## src/rtl/bip_control_unit_if.sv

```systemverilog
// Control-unit bus: program-memory fetch, sequencer controls and the decoded datapath controls.
// No latency of its own; it only groups wires.
// No backpressure; i_valid is a global enable, and a low value stalls the unit.
interface bip_control_unit_if #(
  parameter int NB_DATA            = 16,
  parameter int LOG2_N_INSMEM_ADDR = 11,
  parameter int LOG2_N_DATA_ADDR   = 10,
  parameter int NB_SEL_A           = 2,
  parameter int NB_DATA_S_EXT      = 10,
  parameter int NB_COUNT           = 32
) ();
  logic                          i_valid;
  logic                          i_start;
  logic [NB_DATA-1:0]            i_instruction;
  logic [LOG2_N_INSMEM_ADDR-1:0] o_pc;
  logic [NB_SEL_A-1:0]           o_sel_a;
  logic                          o_sel_b;
  logic                          o_op_code;
  logic                          o_wr_acc;
  logic                          o_wr_ram;
  logic                          o_rd_ram;
  logic [LOG2_N_DATA_ADDR-1:0]   o_data_addr;
  logic [NB_DATA_S_EXT-1:0]      o_data_instruction;
  logic                          o_halted;
  logic [NB_COUNT-1:0]           o_instr_count;

  // The control unit uses the master modport.
  modport master (
    input  i_valid, i_start, i_instruction,
    output o_pc, o_sel_a, o_sel_b, o_op_code, o_wr_acc, o_wr_ram, o_rd_ram,
           o_data_addr, o_data_instruction, o_halted, o_instr_count
  );

  // The program memory, the datapath and the driver use the slave modport.
  modport slave (
    output i_valid, i_start, i_instruction,
    input  o_pc, o_sel_a, o_sel_b, o_op_code, o_wr_acc, o_wr_ram, o_rd_ram,
           o_data_addr, o_data_instruction, o_halted, o_instr_count
  );
endinterface

```

## src/rtl/bip_control_unit.sv

```systemverilog
// Purpose: BIP control stage. It holds the PC, decodes the instruction, and runs the IDLE/RUN/HALT sequencer.
// Latency: decode is combinational from i_instruction, and PC, count and state advance on the same edge.
//          No bubbles occur between instructions.
// Backpressure: i_valid low freezes PC, count and state, and forces every strobe to 0.
// Ports: i_clock, i_reset (async, active-high), bus (bip_control_unit_if.master): fetch,
//        sequencer controls, datapath selects, memory strobes, halted flag, instruction count.
module bip_control_unit #(
  parameter int NB_DATA            = 16,
  parameter int NB_OPCODE          = 5,
  parameter int NB_OPERAND         = 11,
  parameter int N_INSMEM_ADDR      = 2048,
  parameter int LOG2_N_INSMEM_ADDR = 11,
  parameter int LOG2_N_DATA_ADDR   = 10,
  parameter int NB_SEL_A           = 2,
  parameter int NB_DATA_S_EXT      = 10,
  parameter int NB_COUNT           = 32
) (
  input  logic                     i_clock,
  input  logic                     i_reset,
  bip_control_unit_if.master       bus
);

  localparam logic [1:0] ST_IDLE = 2'b00;
  localparam logic [1:0] ST_RUN  = 2'b01;
  localparam logic [1:0] ST_HALT = 2'b10;

  localparam logic [NB_OPCODE-1:0] OP_HLT  = 5'b00000;
  localparam logic [NB_OPCODE-1:0] OP_STO  = 5'b00001;
  localparam logic [NB_OPCODE-1:0] OP_LD   = 5'b00010;
  localparam logic [NB_OPCODE-1:0] OP_LDI  = 5'b00011;
  localparam logic [NB_OPCODE-1:0] OP_ADD  = 5'b00100;
  localparam logic [NB_OPCODE-1:0] OP_ADDI = 5'b00101;
  localparam logic [NB_OPCODE-1:0] OP_SUB  = 5'b00110;
  localparam logic [NB_OPCODE-1:0] OP_SUBI = 5'b00111;

  localparam logic [LOG2_N_INSMEM_ADDR-1:0] PC_LAST = LOG2_N_INSMEM_ADDR'(N_INSMEM_ADDR - 1);

  logic [1:0]                    state;
  logic [LOG2_N_INSMEM_ADDR-1:0] pc;
  logic [NB_COUNT-1:0]           count;
  logic [NB_OPCODE-1:0]          opcode;
  logic                          go;
  logic                          exec;

  assign opcode = bus.i_instruction[NB_DATA-1 -: NB_OPCODE];
  assign go     = bus.i_start & bus.i_valid;
  // Strobes also see i_reset directly, so a reset asserted mid-cycle kills the pending write at once.
  assign exec   = (state == ST_RUN) & bus.i_valid & ~i_reset;

  always_ff @(posedge i_clock or posedge i_reset) begin
    if (i_reset) begin
      state <= ST_IDLE;
      pc    <= '0;
      count <= '0;
    end else begin
      case (state)
        ST_IDLE, ST_HALT: begin
          if (go) begin
            state <= ST_RUN;
            pc    <= '0;
            count <= '0;
          end
        end
        ST_RUN: begin
          if (bus.i_valid) begin
            count <= (count == '1) ? count : count + 1'b1;
            if (opcode == OP_HLT) begin
              state <= ST_HALT;          // The PC stays on the HLT address.
            end else begin
              pc <= (pc == PC_LAST) ? '0 : pc + 1'b1;
            end
          end
        end
        default: state <= ST_IDLE;
      endcase
    end
  end

  always_comb begin
    bus.o_sel_a   = '0;
    bus.o_sel_b   = 1'b0;
    bus.o_op_code = 1'b0;
    bus.o_wr_acc  = 1'b0;
    bus.o_wr_ram  = 1'b0;
    bus.o_rd_ram  = 1'b0;
    if (exec) begin
      case (opcode)
        OP_STO:  bus.o_wr_ram = 1'b1;
        OP_LD:   begin bus.o_sel_a = 2'b00; bus.o_wr_acc = 1'b1; bus.o_rd_ram = 1'b1; end
        OP_LDI:  begin bus.o_sel_a = 2'b01; bus.o_wr_acc = 1'b1; end
        OP_ADD:  begin bus.o_sel_a = 2'b10; bus.o_op_code = 1'b1; bus.o_wr_acc = 1'b1; bus.o_rd_ram = 1'b1; end
        OP_ADDI: begin bus.o_sel_a = 2'b10; bus.o_sel_b = 1'b1; bus.o_op_code = 1'b1; bus.o_wr_acc = 1'b1; end
        OP_SUB:  begin bus.o_sel_a = 2'b10; bus.o_wr_acc = 1'b1; bus.o_rd_ram = 1'b1; end
        OP_SUBI: begin bus.o_sel_a = 2'b10; bus.o_sel_b = 1'b1; bus.o_wr_acc = 1'b1; end
        default: ;                        // HLT and 01000-11111 (NOP) raise no strobes.
      endcase
    end
  end

  // The operand fields follow i_instruction in every state.
  // They are forced to zero only while reset is held, so every output reads 0 during reset.
  assign bus.o_data_addr        = i_reset ? '0 : bus.i_instruction[LOG2_N_DATA_ADDR-1:0];
  assign bus.o_data_instruction = i_reset ? '0 : bus.i_instruction[NB_DATA_S_EXT-1:0];
  assign bus.o_pc               = pc;
  assign bus.o_halted           = (state == ST_HALT);
  assign bus.o_instr_count      = count;

endmodule

```

## src/flat_wrapper.sv

```systemverilog
// flat-port wrapper written by rule: the top's interface ports become plain ports
module bip_control_unit_flat 
#(
  parameter int NB_DATA            = 16,
  parameter int NB_OPCODE          = 5,
  parameter int NB_OPERAND         = 11,
  parameter int N_INSMEM_ADDR      = 2048,
  parameter int LOG2_N_INSMEM_ADDR = 11,
  parameter int LOG2_N_DATA_ADDR   = 10,
  parameter int NB_SEL_A           = 2,
  parameter int NB_DATA_S_EXT      = 10,
  parameter int NB_COUNT           = 32
)
  (i_clock, i_reset, bus_i_valid, bus_i_start, bus_i_instruction, bus_o_pc, bus_o_sel_a, bus_o_sel_b, bus_o_op_code, bus_o_wr_acc, bus_o_wr_ram, bus_o_rd_ram, bus_o_data_addr, bus_o_data_instruction, bus_o_halted, bus_o_instr_count);
  bip_control_unit_if #(.NB_DATA(NB_DATA), .LOG2_N_INSMEM_ADDR(LOG2_N_INSMEM_ADDR), .LOG2_N_DATA_ADDR(LOG2_N_DATA_ADDR), .NB_SEL_A(NB_SEL_A), .NB_DATA_S_EXT(NB_DATA_S_EXT), .NB_COUNT(NB_COUNT)) bus_i ();
  input  logic i_clock;
  input  logic i_reset;
  input wire logic [$bits(bus_i.i_valid)-1:0] bus_i_valid;
  input wire logic [$bits(bus_i.i_start)-1:0] bus_i_start;
  input wire logic [$bits(bus_i.i_instruction)-1:0] bus_i_instruction;
  output wire logic [$bits(bus_i.o_pc)-1:0] bus_o_pc;
  output wire logic [$bits(bus_i.o_sel_a)-1:0] bus_o_sel_a;
  output wire logic [$bits(bus_i.o_sel_b)-1:0] bus_o_sel_b;
  output wire logic [$bits(bus_i.o_op_code)-1:0] bus_o_op_code;
  output wire logic [$bits(bus_i.o_wr_acc)-1:0] bus_o_wr_acc;
  output wire logic [$bits(bus_i.o_wr_ram)-1:0] bus_o_wr_ram;
  output wire logic [$bits(bus_i.o_rd_ram)-1:0] bus_o_rd_ram;
  output wire logic [$bits(bus_i.o_data_addr)-1:0] bus_o_data_addr;
  output wire logic [$bits(bus_i.o_data_instruction)-1:0] bus_o_data_instruction;
  output wire logic [$bits(bus_i.o_halted)-1:0] bus_o_halted;
  output wire logic [$bits(bus_i.o_instr_count)-1:0] bus_o_instr_count;
  assign bus_i.i_valid = bus_i_valid;
  assign bus_i.i_start = bus_i_start;
  assign bus_i.i_instruction = bus_i_instruction;
  assign bus_o_pc = bus_i.o_pc;
  assign bus_o_sel_a = bus_i.o_sel_a;
  assign bus_o_sel_b = bus_i.o_sel_b;
  assign bus_o_op_code = bus_i.o_op_code;
  assign bus_o_wr_acc = bus_i.o_wr_acc;
  assign bus_o_wr_ram = bus_i.o_wr_ram;
  assign bus_o_rd_ram = bus_i.o_rd_ram;
  assign bus_o_data_addr = bus_i.o_data_addr;
  assign bus_o_data_instruction = bus_i.o_data_instruction;
  assign bus_o_halted = bus_i.o_halted;
  assign bus_o_instr_count = bus_i.o_instr_count;
  bip_control_unit #(.NB_DATA(NB_DATA), .NB_OPCODE(NB_OPCODE), .NB_OPERAND(NB_OPERAND), .N_INSMEM_ADDR(N_INSMEM_ADDR), .LOG2_N_INSMEM_ADDR(LOG2_N_INSMEM_ADDR), .LOG2_N_DATA_ADDR(LOG2_N_DATA_ADDR), .NB_SEL_A(NB_SEL_A), .NB_DATA_S_EXT(NB_DATA_S_EXT), .NB_COUNT(NB_COUNT)) u_core (.i_clock(i_clock), .i_reset(i_reset), .bus(bus_i));
endmodule
```

## config.mk

```make
export PLATFORM = ihp-sg13g2
export DESIGN_NAME = bip_control_unit_flat
export DESIGN_NICKNAME = d
export VERILOG_FILES = /design/src/rtl/bip_control_unit_if.sv /design/src/rtl/bip_control_unit.sv /design/src/flat_wrapper.sv
export SDC_FILE = /design/constraint.sdc
export NUM_CORES = 1
export LEC_CHECK = 0
export BUFFER_PORTS_ARGS = -buffer_cell sg13g2_buf_4
export CAP_MARGIN = 0
export CORE_AREA = 18 18 132 180
export CTS_BUF_LIST = sg13g2_buf_8
export DETAILED_ROUTE_END_ITERATION = 10
export DIE_AREA = 0 0 150 198
export GPL_TIMING_DRIVEN = 0
export SETUP_SLACK_MARGIN = 0.3
export SLEW_MARGIN = 20
export SYNTH_ARGS = -nofsm -noshare
export SYNTH_HDL_FRONTEND = slang
export SYNTH_SLANG_ARGS = --single-unit
```

## constraint.sdc

```tcl
create_clock -name i_clock -period 2.5 [get_ports i_clock]
set_input_delay 0.375 -clock i_clock [delete_from_list [all_inputs] [get_ports i_clock]]
set_output_delay 0.375 -clock i_clock [all_outputs]
set_load 0.02 [all_outputs]
```

# Yosys cells after proc, flatten, opt, wreduce, memory -nomap -nowiden
# Cells that the tools add are included.
dict set report word_totals {
  romBits 0
  latch_bits 0
  memories 0
  out_inout_bits 71
  mem_bits_rw 0
  elab_cells 63
  register_bits 45
  in_bits 20
}
dict set report classes {
  mux 26
  mul 0
  reduce_logical 12
  bitwise_logic 4
  n_addsub 2
  shift 0
  order_cmp 0
  eq_ne 16
  div_mod_pow 0
}
# cell count
set op_table {}
lappend op_table {{two-way mux 32 bit} 3}
lappend op_table {{case mux 32 bit (2 select lines)} 1}
lappend op_table {{two-way mux 11 bit} 4}
lappend op_table {{adder 32 x 1 -> 32 bit (second input constant)} 1}
lappend op_table {{equality test 32 bit (second input constant)} 1}
lappend op_table {{case mux 11 bit (2 select lines)} 1}
lappend op_table {{equality test 5 x 3 -> 1 bit (second input constant)} 4}
lappend op_table {{adder 11 x 1 -> 11 bit (second input constant)} 1}
lappend op_table {{equality test 11 bit (second input constant)} 1}
lappend op_table {{equality test 5 x 2 -> 1 bit (second input constant)} 2}
lappend op_table {{two-way mux 1 bit} 10}
lappend op_table {{two-way mux 10 bit} 1}
lappend op_table {{two-way mux 2 bit} 4}
lappend op_table {{inequality test 2 bit (second input constant)} 4}
lappend op_table {{case mux 2 bit (2 select lines)} 2}
lappend op_table {{AND reduction 4 bit} 2}
lappend op_table {{OR reduction 2 bit} 3}
lappend op_table {{OR reduction 6 bit} 1}
lappend op_table {{equality test 5 x 1 -> 1 bit (second input constant)} 1}
lappend op_table {{zero test 5 bit} 1}
lappend op_table {{OR reduction 4 bit} 1}
lappend op_table {{bitwise AND 1 bit} 3}
lappend op_table {{AND reduction 3 bit} 1}
lappend op_table {{OR reduction 3 bit} 1}
lappend op_table {{other kinds (6)} 6}

# Logic depth before layout (Yosys ltp)
# Gate-level depths: netlist (run 1).
dict set report depth {
  depth_word 5
  ltp_mapped 9
  ltp_nobuf 5
}

# Least setup slack after synthesis (run 1)
# No wires, ideal clock.
dict set report synth_path {
  path_kind {reg-to-output}
  from {reg u_core.state[0]}
  to {out bus_o_rd_ram}
  required_time_ns 2.125
  path_buffers 0
  path_stages_with_launch 6
  setup_slack_ns 0.835
  arrival_ns 1.290
  path_cell_list {dfrbpq_1 -> nor2b_2 -> nand2_1 -> nor4_1 -> nor2b_1 -> nor2b_1}
}
dict set report synth_via {
  elab_chain_cells 4
}
# element line_no
set synth_rtl {}
lappend synth_rtl {{from (decl)} bip_control_unit.sv:38} ;# logic [1:0] state;
lappend synth_rtl {{from (signal assigned)} bip_control_unit.sv:52} ;# state <= ST_IDLE;
lappend synth_rtl {{from (signal assigned)} bip_control_unit.sv:59} ;# state <= ST_RUN;
lappend synth_rtl {{from (signal assigned)} bip_control_unit.sv:68} ;# state <= ST_HALT;
lappend synth_rtl {{equality test 2 x 1 -> 1 bit} bip_control_unit.sv:48} ;# assign exec = (state == ST_RUN) & bus.i_valid & ~i_reset;
lappend synth_rtl {{bitwise AND 1 bit (2 in series)} bip_control_unit.sv:48}
lappend synth_rtl {{two-way mux 1 bit} bip_control_unit.sv:86} ;# if (exec) begin
lappend synth_rtl {{to (decl)} flat_wrapper.sv:27} ;# output wire logic [$bits(bus_i.o_rd_ram)-1:0] bus_o_rd_ram;
# Every way passes these cells.

# Final worst setup path (run 1)
# Same ends and word-level chain as after synthesis.

==> metrics.yaml, run 1 <==
remaining_drc_errors: 0
synth_flop_cell: "dfrbpq_1"
clock-sinks: 45
finalSetupTns_ns: 0
clock_latency_ns: 0.17
ys_warn_count: 1
cts_buffers: 9
cts_hold_buf: 0
ys_seq_elements: 45
dpl.hpwl_um: 11400
status: "finished, final reports clean"
grt_max_degree: 9
syn2layout_area_growth_pct: 32.6
finish.instance_area_um2: 7050
postSynthAreaPerCell_um2: 14.2
dieHeight_um: 198
totalWireLength_um: 14300
via_count: 3153
place_congestion: 0.604
power_density_nw_per_um2: 390
dieArea_um2: 29700
drv_fanout: 0
ff_latch_area_um2: 2200
slew_violations: 0
mostFrequentLayoutCells: "buf_4, buf_1, dfrbpq_1"
hold_path.class: "reg2reg"
antennaDiodeCount: 0
cts.reportedPaths.clkPinSlew_ns: 0.03
finalHoldViolCount: 0
ant_nets: 0
rows: 42
required_ns: 2.12
syn_inst: 374
yosysSeqAreaShare_pct: 41.5
antenna_found_initial: 0
io_buffers: 89
clock_skew_ns: 0.00288
fin_nets: 522
drt-wirelength-per-cell_um: 28.5
cap_viol_max_count: 0
ir_drop_v: 0.00385
n_tap_cell: 0
grt_pass1_vias: 3081
grt_pass1_wl_um: 21700
overflow: 0
place_ws_ns: 0.415
nFillCells: 1169
startpoint_type: "flop"
critPathMaxFanout: 8
start_util_pct: 29.4
setup_ws_ns: 0.515
critPathCaptureType: "primary output"
criticalPathCategory: "reg2out"
max_clock_freq_mhz: 504
p_leak_uw: 0.727
post_synth_num_cell_types: 29
multiInputGateArea_um2: 2720
cts-root-buf: "buf_8"
drtPass1Iterations: 4
dieWidth_um: 150
post_dp_cell_area_um2: 6780
period_minus_slack_ns: 1.98
layout_commonest_cell: "buf_4"
syn_nets: 394
drt_iter0_markers: 174
grt.total_usage_pct: 6.48
htreeDepth: 3
netlist_area_um2: 5310
finalSetupViolations: 0
min_period_over_period_pct: 79.4
coreArea_um2: 18100
cts_tree: "done"
avgViaCountPerCell: 6.27
whs_ns: 0.314
arrival_ns: 1.61
rsz0062_at_grt: "false"
tightest_slew_ns: 0.392
cts_buffer_depth: 2
relSlewSlack_pct: 84.3
ioPinCount: 91
drive_gt1_share_pct: 21.3
## final timing paths
check | from | to | slack [ns] | cells after the start
setup / recovery | u_core.state[0] | bus_o_rd_ram | 0.52 | 7
hold / removal | u_core.bus.o_instr_count[31] | u_core.bus.o_instr_count[31] | 0.31 | 2
setup reg to reg | u_core.bus.o_instr_count[17] | u_core.bus.o_instr_count[20] | 0.55 | 11
hold reg to reg | u_core.bus.o_instr_count[31] | u_core.bus.o_instr_count[31] | 0.31 | 2
max in group asynchronous | i_reset | u_core.bus.o_instr_count[20] | 1.48 | 5
min in group asynchronous | i_reset | u_core.state[1] | 0.66 | 4
## kinds of logic after synthesis
family                    Yosys count  share of synthesized area (%)
DFF                                45                           41.5
AOI/OAI and AO/OA                  72                           13.8
xor gates and xnor gates            1                          0.273
muxes                               7                           2.39
buffers and inverters              60                           7.58
and+or+nand+nor                   189                           34.5
## area by class of cell
cell class / instances / area share (%)
Sequential cell: 45 / 31.3
Buffer: 29 / 3.32
Timing Repair Buffer: 117 / 21.2
Multi-Input combinational cell: 269 / 38.6
Inverter: 31 / 2.39
Clock inverter: 3 / 0.232
Clock buffer: 9 / 3.01
## report_power, final
part	switching [uW]	internal [uW]
combinational	498	387
clock	191	268
sequential	167	1240
total	857	1890
## metrics by stage
stage	power, uW	std cells	utilization, %
global route	2890	503	39.0
floorplan	1840	374	-
CTS	2770	499	38.8
detailed placement	2310	487	37.5
global placement	2250	463	36.6
finish	2750	503	39.0
## repair_timing
action / in CTS / in global routing
endpoints found under the setup margin: 0 / 4
setup buffers: 0 / 4
resized for setup: 0 / 1
## registers in the layout (all words and copies together), names as in the netlist
signal,cells
u_core.state,2
u_core.bus.o_pc,11
u_core.bus.o_instr_count,32
## per-layer routing
layer	global-route usage [%]	up-vias	routed length (um)
Metal2	16.0	1456	7380
Metal1	-	1608	-
Metal5	0	-	0
Metal4	0.166	0	541
Metal3	10.3	89	6400
## worst max-delay path: stages, from the launching register on
cell and delay (ns):
dfrbpq_1 0.24, nor2b_2 0.26, nand2_1 0.14, buf_1 0.20
nor4_2 0.18, nor2b_1 0.17, nor2b_1 0.13, buf_4 0.11
## cells in the mapped netlist (all sizes together) (7+ instances only)
master	number	area, um2
nor3	12	116
nand4	15	163
dfrbpq	45	2200
buf	29	234
mux2	7	127
a22oi	15	163
a21oi	15	136
nor4	8	109
nor2	32	232
nor2b	20	185
inv	31	169
and2	13	118
nand3	24	218
and4	11	160
a21o	15	191
nand2	28	203
and3	11	140
o21ai	27	245
(Power assumes the default switching activity.)
==> run 2: changes to the inputs <==
==> constraint.sdc (replaced) <==
create_clock -name i_clock -period 2 [get_ports i_clock]
set_input_delay 0.3 -clock i_clock [delete_from_list [all_inputs] [get_ports i_clock]]
set_output_delay 0.3 -clock i_clock [all_outputs]
set_load 0.02 [all_outputs]
==> run 2 against run 1 <==
Compared with the run above: sequential cell count unchanged; worst hold slack got worse by 0.00096 ns; combinational power increased by 30%; core utilization increased by 1.0 points; global-route usage increased by 0.12 points; design area increased by 2.6%; register-to-register slack got worse by 0.19 ns; critical endpoint is now u_core.bus.o_instr_count[20].
==> metrics.yaml, run 2 (synthesis results as in run 1) <==
status: "finished, final reports clean"
p_int_uw: 2410
finalSetupViolations: 0
power_density_nw_per_um2: 483
rows: 42
startpoint_type: "flop"
dieHeight_um: 198
totalWireLength_um: 14600
cpPeakStageDelay_ns: 0.21
pwr-share-comb_pct: 32.9
overflow: 0
cts_hold_buf: 0
grt.total_usage_pct: 6.60
largest_reg_flops: 32
switching_share_pct: 31.0
drv_fanout: 0
p_seq_share_pct: 50.7
cts_buffer_depth: 2
start_util_pct: 29.4
dieWidth_um: 150
nFillCells: 1159
grt_max_degree: 9
place_ws_ns: -0.0262
period_minus_slack_ns: 1.64
critical_path.cell_chain: "and4_1, and4_1, buf_4, nand4_1, buf_4, buf_4, and2_1, buf_4, buf_4, buf_4, a22oi_1"
clock_skew_ns: 0.00250
ff_latch_area_um2: 2230
setup_ws_ns: 0.357
relSlewSlack_pct: 84.7
reg2reg_depth: 11
required_ns: 2.03
cap_viol_max_count: 0
clock_latency_ns: 0.17
cts.reportedPaths.clkPinSlew_ns: 0.03
finalPower_uw: 3490
post_dp_cell_area_um2: 6780
power.switching_uw: 1080
n_tap_cell: 0
coreArea_um2: 18100
criticalPathCategory: "reg2reg"
dpl.hpwl_um: 11400
antennaDiodeCount: 0
use_metal2_pct: 16.4
grt-busiest-layer: "Metal2"
power_frac_clock_pct: 16.4
critPathMaxFanout: 8
finish.instance_area_um2: 7230
finalHoldViolCount: 0
drive_gt1_share_pct: 25.7
arrival_ns: 1.68
drt-wirelength-per-cell_um: 28.3
avgViaCountPerCell: 6.16
htreeDepth: 3
ant_nets: 0
cts-root-buf: "buf_8"
clock-sinks: 45
via_count: 3193
crit_top_cell: "buf_4"
place_congestion: 0.604
drtPass1Iterations: 4
cts_tree: "done"
ir_drop_v: 0.00546
cts_buffers: 9
grt_use_metal4_pct: 0.181
drt_iter0_markers: 195
mostFrequentLayoutCells: "buf_4, buf_1, inv_1"
max_clock_freq_mhz: 609
slew_violations: 0
dieArea_um2: 29700
hold_path.class: "reg2reg"
io_buffers: 89
ioPinCount: 91
layout_commonest_cell: "buf_4"
min_delay_path_depth: 2
slowest_stage: "dfrbpq_2"
p_leak_uw: 0.718
fin_nets: 537
remaining_drc_errors: 0
critPathCaptureType: "flop"
grt_pass1_wl_um: 22100
tightest_slew_ns: 0.383
metal3_usage_pct: 10.4
grt_pass1_vias: 3127
syn2layout_area_growth_pct: 36.1
rsz0062_at_grt: "false"
multiInputGateArea_um2: 2730
min_period_over_period_pct: 82.1
antenna_found_initial: 0
## run 2: final timing paths
check | slack, ns | to | startpoint
hold reg to reg | 0.31 | u_core.bus.o_instr_count[31] | u_core.bus.o_instr_count[31]
max in group asynchronous | 1.05 | u_core.bus.o_instr_count[13] | i_reset
min in group asynchronous | 0.59 | u_core.state[1] | i_reset
hold / removal | 0.31 | u_core.bus.o_instr_count[31] | u_core.bus.o_instr_count[31]
setup / recovery | 0.36 | u_core.bus.o_instr_count[20] | u_core.bus.o_instr_count[22]
setup reg to reg | 0.36 | u_core.bus.o_instr_count[20] | u_core.bus.o_instr_count[22]
## run 2: final cells by class
type | instances | area share, %
plain buffers | 29 | 3.36
clock inverters | 3 | 0.226
multi-input cells | 269 | 37.7
flip-flops and latches | 45 | 30.9
inverters | 31 | 2.33
repair buffers | 132 | 22.6
clock buffers | 9 | 2.94
## run 2: repair_timing
| item | in CTS | in global routing |
|---|---|---|
| setup buffers | 8 | 11 |
| pin swaps | 7 | 6 |
| setup endpoints to repair | 28 | 13 |
| hold endpoints to repair | 0 | 0 |
| resized for setup | 20 | 11 |
## run 2: critical path, delay by kind of cell, from the launching register on
family,cells,cell delay (ns)
buf+inv,6,0.62
simple gates,4,0.58
flops,1,0.21
compound gates,1,0.09
## run 2: layer usage
metal	share of wire, %	routed length [um]
Metal2	51	7420
Metal3	45	6520
Metal4	4.8	706
Metal5	0	0
## run 2: stage by stage
| stage | utilization (%) | setup TNS [ns] | hold WS [ns] | cells |
|---|---|---|---|---|
| final | 40.0 | 0 | 0.313 | 518 |
| after CTS | 39.4 | 0 | 0.320 | 507 |
| after floorplan | - | 0 | 0.323 | 374 |
| after detailed placement | 37.5 | -0.0465 | 0.307 | 487 |
| after global placement | 36.6 | 0 | 0.296 | 463 |
| after global routing | 40.0 | 0 | 0.332 | 518 |
## run 2: power groups by stage
stage / registers, uW / clock network, uW / logic (uW)
floorplan: 1840 / 0 / 467
global route: 1800 / 616 / 1250
CTS: 1770 / 587 / 1130
global placement: 1770 / 0 / 1040
detailed placement: 1770 / 0 / 1110
finish: 1770 / 572 / 1150
==> run 3: changes to the inputs <==
==> constraint.sdc (replaced) <==
create_clock -name i_clock -period 1.55 [get_ports i_clock]
set_input_delay 0.2325 -clock i_clock [delete_from_list [all_inputs] [get_ports i_clock]]
set_output_delay 0.2325 -clock i_clock [all_outputs]
set_load 0.02 [all_outputs]
==> run 3 against run 2 <==
Compared with the run above: routed wire length up 13%; core utilization up 5.2 points; total power up 41%; count of clock-buffer cells in the layout unchanged; die area unchanged; global-route usage up 0.77 points; final cell count up 12%; register-to-register slack worse by 0.31 ns; worst setup slack worse by 0.32 ns.
==> metrics.yaml, run 3 (synthesis results as in run 1) <==
status: "finished, final reports clean"
finalPower_uw: 4930
ir_drop_v: 0.00710
dpl.hpwl_um: 11600
grt_pass1_wl_um: 24500
arrival_ns: 1.28
critPathCaptureType: "primary output"
coreArea_um2: 18100
finalSetupViolations: 0
startpoint_type: "flop"
crit_top_cell: "nor2b_2"
io_buffers: 89
place_inst: 486
avgViaCountPerCell: 6.11
critPathMaxFanout: 5
p_leak_uw: 0.683
cap_viol_max_count: 0
rows: 42
drive_gt1_share_pct: 32.0
n_tap_cell: 0
ioPinCount: 91
period_minus_slack_ns: 1.52
antenna_found_initial: 0
clock-sinks: 45
ant_nets: 0
dieWidth_um: 150
relSlewSlack_pct: 84.2
nFillCells: 1092
overflow: 0
slowest_stage: "dfrbpq_2"
grt_pass1_vias: 3488
criticalPathCategory: "reg2out"
max_clock_freq_mhz: 659
cts_tree: "done"
rsz0062_at_grt: "true"
grt_max_degree: 9
slew_violations: 0
drv_fanout: 0
hold_path.class: "reg2reg"
dieHeight_um: 198
fin_cells: 579
totalWireLength_um: 16500
start_util_pct: 29.4
post_dp_cell_area_um2: 6870
antennaDiodeCount: 0
finalHoldViolCount: 0
layout_commonest_cell: "buf_1"
grt.total_usage_pct: 7.37
fin_nets: 594
cpPeakStageDelay_ns: 0.21
finish.instance_area_um2: 8170
drt_iter0_markers: 280
mostFrequentLayoutCells: "buf_1, buf_4, inv_1"
cts_hold_buf: 0
power_density_nw_per_um2: 603
tightest_slew_ns: 0.396
required_ns: 1.32
cts_buffer_depth: 2
clock_skew_ns: 0.00655
drt-wirelength-per-cell_um: 28.5
largest_reg_flops: 32
critical_path.cell_chain: "nor2b_2, nand2_2, buf_2, buf_8, nor4_2, nor2b_2, nor2b_1, buf_4"
min_period_over_period_pct: 97.9
cts.reportedPaths.clkPinSlew_ns: 0.03
syn2layout_area_growth_pct: 53.7
remaining_drc_errors: 0
cts-root-buf: "buf_8"
dieArea_um2: 29700
place_congestion: 0.612
htreeDepth: 3
via_count: 3537
clock_latency_ns: 0.18
drtPass1Iterations: 4
cts_buffers: 9
fin_util_pct: 45.2
[run 3: cell count changes in the layout (fill, tap and decap cells not counted), sizes merged]
cell  delta
buf     +57
inv      +4
[run 3: final cells by class]
cell class / count / area (um2) / share of cell area, %
multi-input cells: 269 / 2780 / 34.0
repair buffers: 189 / 2380 / 29.1
flip-flops and latches: 45 / 2260 / 27.6
plain buffers: 29 / 328 / 4.02
clock buffers: 9 / 212 / 2.60
inverters: 31 / 171 / 2.09
clock inverters: 7 / 38.1 / 0.467
[run 3: final timing paths]
kind                                               from                           end  slack [ns]  depth (start not counted)
setup / recovery                        u_core.state[0]                  bus_o_rd_ram        0.03                          8
hold / removal                      u_core.bus.o_pc[10]           u_core.bus.o_pc[10]        0.32                          2
setup reg to reg           u_core.bus.o_instr_count[18]  u_core.bus.o_instr_count[22]        0.05                         11
hold reg to reg                     u_core.bus.o_pc[10]           u_core.bus.o_pc[10]        0.32                          2
max in group asynchronous                       i_reset  u_core.bus.o_instr_count[28]        0.47                          6
min in group asynchronous                       i_reset               u_core.state[1]        0.73                          5
[run 3: timing repair]
action,in CTS,in global routing
setup endpoints to repair,50,49
gates resized for setup,53,39
pin swaps,17,24
setup buffers,46,31
[run 3: layer usage]
layer	part of all wire [%]	global-route usage, %	wire length (um)	vias up
Metal1	-	-	-	1752
Metal2	49	18.6	8150	1607
Metal3	43	11.2	7160	176
Metal4	7.4	0.378	1220	2
Metal5	0.030	0	5	-
[run 3: where the power goes]
part | switching, uW | internal (uW) | total, uW
Clock | 331 | 441 | 772
Combinational | 996 | 896 | 1890
Sequential | 221 | 2040 | 2260
[run 3: worst max-delay path: cells and delay by family (launching register included)]
family	cells	cell delay [ns]
flops	1	0.21
buf+inv	3	0.26
simple gates	5	0.64
[run 3: stage by stage]
step | hold slack (ns) | setup TNS (ns) | worst slack (ns)
finish | 0.320 | 0 | 0.0328
global route | 0.343 | -0.175 | -0.0425
CTS | 0.317 | 0 | 0.0808
detailed placement | 0.302 | -5.92 | -0.426
global placement | 0.296 | -0.500 | -0.0420
floorplan | 0.323 | 0 | 0.181
